## src/rtl/ex_flag_pkg.sv

```systemverilog
// Shared types and helpers for the execute-stage flag back end:
// condition codes, NZCV bit positions and the branch-condition evaluator.
package ex_flag_pkg;

  typedef enum logic [3:0] {
    COND_EQ = 4'd0,
    COND_NE = 4'd1,
    COND_HS = 4'd2,
    COND_LO = 4'd3,
    COND_MI = 4'd4,
    COND_PL = 4'd5,
    COND_VS = 4'd6,
    COND_VC = 4'd7,
    COND_HI = 4'd8,
    COND_LS = 4'd9,
    COND_GE = 4'd10,
    COND_LT = 4'd11,
    COND_GT = 4'd12,
    COND_LE = 4'd13,
    COND_AL = 4'd14,
    COND_NV = 4'd15
  } cond_e;

  localparam int FLAG_N = 3;
  localparam int FLAG_Z = 2;
  localparam int FLAG_C = 1;
  localparam int FLAG_V = 0;

  function automatic logic eval_cond(input cond_e cond, input logic [3:0] nzcv);
    logic n, z, c, v, res;
    n = nzcv[FLAG_N];
    z = nzcv[FLAG_Z];
    c = nzcv[FLAG_C];
    v = nzcv[FLAG_V];
    res = 1'b1;
    case (cond)
      COND_EQ: res = z;
      COND_NE: res = ~z;
      COND_HS: res = c;
      COND_LO: res = ~c;
      COND_MI: res = n;
      COND_PL: res = ~n;
      COND_VS: res = v;
      COND_VC: res = ~v;
      COND_HI: res = c & ~z;
      COND_LS: res = ~c | z;
      COND_GE: res = (n == v);
      COND_LT: res = (n != v);
      COND_GT: res = ~z & (n == v);
      COND_LE: res = z | (n != v);
      default: res = 1'b1;
    endcase
    return res;
  endfunction

endpackage

```

## src/rtl/ex_flag_stage_skid_buf.sv

```systemverilog
// Two-entry ready/valid buffer with flush. The head entry is its own register,
// so the output data holds its last value when the buffer drains empty.
module ex_skid_buf #(
  parameter int DATA_W = 8
) (
  input  logic              clk,
  input  logic              rst_n,
  input  logic              flush,
  input  logic              push_valid,
  output logic              push_ready,
  input  logic [DATA_W-1:0] push_data,
  output logic              pop_valid,
  input  logic              pop_ready,
  output logic [DATA_W-1:0] pop_data
);

  logic [DATA_W-1:0] head_q, spill_q;
  logic              head_vld_q, spill_vld_q;
  logic              push, pop;

  // spill is only ever occupied behind a valid head, so "spill free" means count < 2
  assign push_ready = ~spill_vld_q;
  assign pop_valid  = head_vld_q;
  assign pop_data   = head_q;

  assign push = push_valid & push_ready & ~flush;
  assign pop  = head_vld_q & pop_ready;

  always_ff @(posedge clk or negedge rst_n) begin
    if (!rst_n) begin
      head_q      <= '0;
      spill_q     <= '0;
      head_vld_q  <= 1'b0;
      spill_vld_q <= 1'b0;
    end else if (flush) begin
      head_vld_q  <= 1'b0;
      spill_vld_q <= 1'b0;
    end else if (pop) begin
      if (spill_vld_q) begin
        head_q      <= spill_q;
        spill_vld_q <= push;
        if (push) spill_q <= push_data;
      end else begin
        head_vld_q <= push;
        if (push) head_q <= push_data;
      end
    end else if (push) begin
      if (head_vld_q) begin
        spill_q     <= push_data;
        spill_vld_q <= 1'b1;
      end else begin
        head_q     <= push_data;
        head_vld_q <= 1'b1;
      end
    end
  end

endmodule

```

## src/rtl/ex_flag_stage.sv

```systemverilog
// Execute-stage back end: derives NZCV from the adder outputs, keeps the
// architectural flag register, resolves branch conditions and buffers results.
module ex_flag_stage
  import ex_flag_pkg::*;
#(
  parameter int WIDTH  = 64,
  parameter int DEST_W = 5
) (
  input  logic              clk,
  input  logic              rst_n,
  input  logic              flush,
  input  logic              in_valid,
  output logic              in_ready,
  input  logic [WIDTH-1:0]  in_sum,
  input  logic              in_overflow,
  input  logic              in_carry,
  input  logic              in_set_flags,
  input  logic              in_cond_check,
  input  logic [3:0]        in_cond,
  input  logic [DEST_W-1:0] in_dest,
  input  logic              in_reg_write,
  output logic              out_valid,
  input  logic              out_ready,
  output logic [WIDTH-1:0]  out_result,
  output logic [DEST_W-1:0] out_dest,
  output logic              out_reg_write,
  output logic              out_cond_true,
  output logic [3:0]        flags
);

  localparam int BUF_W = WIDTH + DEST_W + 2;

  logic [3:0]       flags_q;
  logic [3:0]       new_nzcv;
  logic             accept;
  logic             cond_true;
  logic [BUF_W-1:0] push_data, pop_data;

  assign accept = in_valid & in_ready & ~flush;

  always_comb begin
    new_nzcv         = 4'b0000;
    new_nzcv[FLAG_N] = in_sum[WIDTH-1];
    new_nzcv[FLAG_Z] = (in_sum == '0);
    new_nzcv[FLAG_C] = in_carry;
    new_nzcv[FLAG_V] = in_overflow;
  end

  // Evaluated against the pre-accept flag value, so an op never sees its own flags.
  assign cond_true = in_cond_check ? eval_cond(cond_e'(in_cond), flags_q) : 1'b1;

  always_ff @(posedge clk or negedge rst_n) begin
    if (!rst_n) begin
      flags_q <= 4'b0000;
    end else if (accept && in_set_flags) begin
      flags_q <= new_nzcv;
    end
  end

  assign flags     = flags_q;
  assign push_data = {in_sum, in_dest, in_reg_write, cond_true};

  ex_skid_buf #(
    .DATA_W(BUF_W)
  ) u_buf (
    .clk       (clk),
    .rst_n     (rst_n),
    .flush     (flush),
    .push_valid(in_valid),
    .push_ready(in_ready),
    .push_data (push_data),
    .pop_valid (out_valid),
    .pop_ready (out_ready),
    .pop_data  (pop_data)
  );

  assign {out_result, out_dest, out_reg_write, out_cond_true} = pop_data;

endmodule

```

## config.mk

```make
export PLATFORM = asap7
export DESIGN_NAME = ex_flag_stage
export DESIGN_NICKNAME = d
export VERILOG_FILES = /design/src/rtl/ex_flag_pkg.sv /design/src/rtl/ex_flag_stage_skid_buf.sv /design/src/rtl/ex_flag_stage.sv
export SDC_FILE = /design/constraint.sdc
export NUM_CORES = 1
export LEC_CHECK = 0
export ABC_CLOCK_PERIOD_IN_PS = 480
export BUFFER_PORTS_ARGS = -buffer_cell BUFx2_ASAP7_75t_R
export CELL_PAD_IN_SITES_DETAIL_PLACEMENT = 1
export CELL_PAD_IN_SITES_GLOBAL_PLACEMENT = 1
export CORE_UTILIZATION = 49
export CORNER = TC
export DETAILED_ROUTE_END_ITERATION = 10
export GPL_ROUTABILITY_DRIVEN = 0
export PLACE_DENSITY = 0.93
export SETUP_SLACK_MARGIN = 2.0
export SYNTH_ARGS = -nofsm -noshare
export SYNTH_HDL_FRONTEND = slang
export SYNTH_HIERARCHICAL = 1
export SYNTH_MINIMUM_KEEP_SIZE = 0
export SYNTH_SLANG_ARGS = --single-unit
```

## constraint.sdc

```tcl
# times in ps, capacitances in fF
create_clock -name clk -period 480 [get_ports clk]
set_input_delay 48 -clock clk [delete_from_list [all_inputs] [get_ports clk]]
set_output_delay 48 -clock clk [all_outputs]
set_load 5 [all_outputs]
```

==> flow_summary.ini <==
[sta]
finClkSkew_ps = 7.791
max_freq_ghz = 2.620
fin_crit_ps = 381.6
slew_headroom = 0.06708
setup_viol = 0
finalCritPeriodShare = 0.7951
worstMarginPinSlew_ps = 298.5
slew_viol_final = 0
final_hold_viol_count = 0
rsz0062_at_grt = no
tns_ps = 0

[grt]
grt_max_degree = 107
first_global_vias = 9233
grt_overflow_total = 0
grt_usage = 0.1260
grt_pass1_wl_mm = 4.923

[placement]
dp_hpwl_mm = 1.922
io_buffers = 159

[worst_setup_path]
cp.required_ps = 541
worst_setup_path_end_kind = flip-flop
cp_num_buf_inv = 2
critical_path_class = flip-flop to flip-flop
crit_path_max_incr_delay_ps = 91
r2r_cells = 5
cp-start-kind = flip-flop
critPathArrivalTime_ps = 443
worstPathMaxFanout = 71
path_cells = INVx1 > OAI21x1 > BUFx3 > OA21x2 > AOI21x1
crit_slowest_cell = DFFASRHQNx1
reg2reg_to = u_buf/pop_data[13]
r2r_setup_slack_ps = 98
timing.rr.start = u_buf/spill_vld_q
critPathTopFamily = compound AO/OA/AOI/OAI gates

[clock_network]
cts_tree = built
clk_latency_ps = 86
postCtsHoldBufs = 81
cts_setup_buffers = 0
cts_made_buffers = 17
htreeDepth = 4
clockBufferDepth = 2
clkSinkCount = 148
cts_resized = 0
cts-root-buf = BUFx4
path_clk_slew_ps = 18

[synth]
syn_avg_cell_area_um2 = 0.1381
ys_seq_area_frac = 0.4751
yosys.cell_types.count = 27
yosysTopAreaCellShare = 0.4751
syn_area_um2 = 118.1
ys_warn_count = 33
synth_area_leaders = DFFASRHQNx1, OA21x2, AOI21x1
yosysTopAreaCell = DFFASRHQNx1
ys_ff_latch = 148
synthCells = 855

[route]
viasPerCell = 7.040
drc = 0
dr_total_vias = 9399
drtPass1Iterations = 4
wl_per_cell_um = 2.382
detail-route-antenna-nets = 0
drt_iter0_markers = 251
totalWireLength_mm = 3.180

[floorplanning]
die_width_um = 17.52
row_count = 57
fp.dieH_um = 17.52
ios = 160
initial_utilization = 0.4968
die_area_um2 = 307.1
core_um2 = 237.7

[final_layout]
syn_to_final_growth_pct = 23.47
fillCellCount = 1836
antenna_cells = 0
utilization = 0.6134
nets = 1291
drive_gt1_frac = 0.3661

[power]
leakage_nw = 96.45
powerDensity_nw_per_um2 = 8898
ir_worst_vdd_mv = 2.969

[hold_path]
worstHoldEndpoint = u_buf/spill_q[29]
hold_start = in_sum[22]
hold_depth = 3
hp-class = primary input to flip-flop

[run]
maxCapViolCount = 0

[outcome]
outcome = finished, final reports clean
-- cell usage in the layout, fill, tap and decap left out, drive strengths merged --
master,netlist,routed
OAI22,1,1
DFFASRHQN,148,148
AND2,1,1
AND5,1,1
OR2,1,1
AO221,1,1
AND4,1,1
OAI21,1,1
OR5,8,8
AND3,1,1
NAND2,6,6
INV,155,164
BUF,70,281
XNOR2,1,1
TIEHI,2,148
XOR2,3,3
NOR2,76,76
OA211,4,4
AOI21,72,72
OR4,81,81
AO21,78,78
OA21,143,143
-- worst max path at each step --
stage               cells past startpoint               from                 end
detailed placement                      6          out_ready  u_buf/pop_data[58]
CTS                                     5  u_buf/spill_vld_q  u_buf/pop_data[23]
global route                            5  u_buf/spill_vld_q  u_buf/pop_data[28]
floorplan                               5  u_buf/spill_vld_q   u_buf/pop_data[0]
global placement                        6          out_ready  u_buf/pop_data[28]
finish                                  5  u_buf/spill_vld_q  u_buf/pop_data[13]
-- worst register-to-register path, stage delays in order (launching register included) --
cell         delay (ps)
DFFASRHQNx1          91
INVx1                36
OAI21x1              21
BUFx3                49
OA21x2              143
AOI21x1              17
-- kinds of logic after synthesis --
group                  share of synthesized area
buffers and inverters                     0.1141
XOR/XNOR                                0.005433
AND/OR/NAND/NOR                           0.1447
AO/OA/AOI/OAI                             0.2599
flip-flops                                0.4751
other                                  0.0007408
-- cell type report --
| cell class | count | area [µm²] | share of cell area |
|---|---|---|---|
| sequential | 148 | 56.10 | 0.3848 |
| multi-input combinational | 480 | 48.42 | 0.3321 |
| timing repair buffer | 258 | 19.36 | 0.1328 |
| inverter | 155 | 6.809 | 0.04670 |
| tie | 148 | 6.474 | 0.04440 |
| clock buffer | 23 | 4.534 | 0.03110 |
| tap | 114 | 3.324 | 0.02280 |
| clock inverter | 9 | 0.7727 | 0.005300 |
-- power by group --
part	leakage (nW)	switching, mW	total [mW]	internal, mW
combinational	61.8	0.230	0.415	0.185
clock	7.63	0.153	0.356	0.203
sequential	27.0	0.0671	0.526	0.459
-- through the flow --
| step | hold WS, ps | instances | power [mW] | setup WS (ps) | cell area, µm² |
|---|---|---|---|---|---|
| finish | 3.349 | 1335 | 1.297 | 98.37 | 145.8 |
| global route | 0.002658 | 1335 | 1.329 | 106.9 | 145.8 |
| CTS | 0.7202 | 1329 | 1.290 | 154.8 | 145.4 |
| detailed placement | 64.31 | 1216 | 0.9293 | 129.7 | 134.2 |
| global placement | 64.26 | 1216 | 0.9198 | 138.8 | 134.2 |
| floorplan | 26.84 | 1001 | 0.8370 | 194.3 | 124.5 |
-- cell usage after synthesis --
cell type    instances
NAND2x1              6
INVx2                2
AND5x2               1
AOI21x1             72
BUFx3                1
OR4x1               81
AND3x1               1
AO21x1              78
AND2x2               1
OAI22x1              1
OR2x2                1
NOR2x1              75
OA211x2              4
BUFx2               59
AO221x1              1
TIEHIx1              2
OA21x2             143
OR5x1                8
AND4x1               1
XNOR2x2              1
NOR2x2               1
BUFx12f              7
XOR2x2               3
DFFASRHQNx1        148
BUFx6f               3
OAI21x1              1
INVx1              153
-- per-layer routing --
metal	vias to the layer above	share of wire	GRT usage	routed length (µm)
M1	3406	-	-	-
M2	5252	0.33	0.2656	1058
M3	634	0.55	0.2845	1743
M4	107	0.089	0.03118	284
M5	0	0.029	0.02961	93
M6	0	0	0	0
M7	-	0	0	0
-- state kept, by name, indices dropped and copies added, names as in the netlist --
register	count
u_buf/pop_data	71
u_buf/spill_q	71
flags	4
u_buf/pop_valid	1
u_buf/spill_vld_q	1
(Power assumes the default switching activity.)
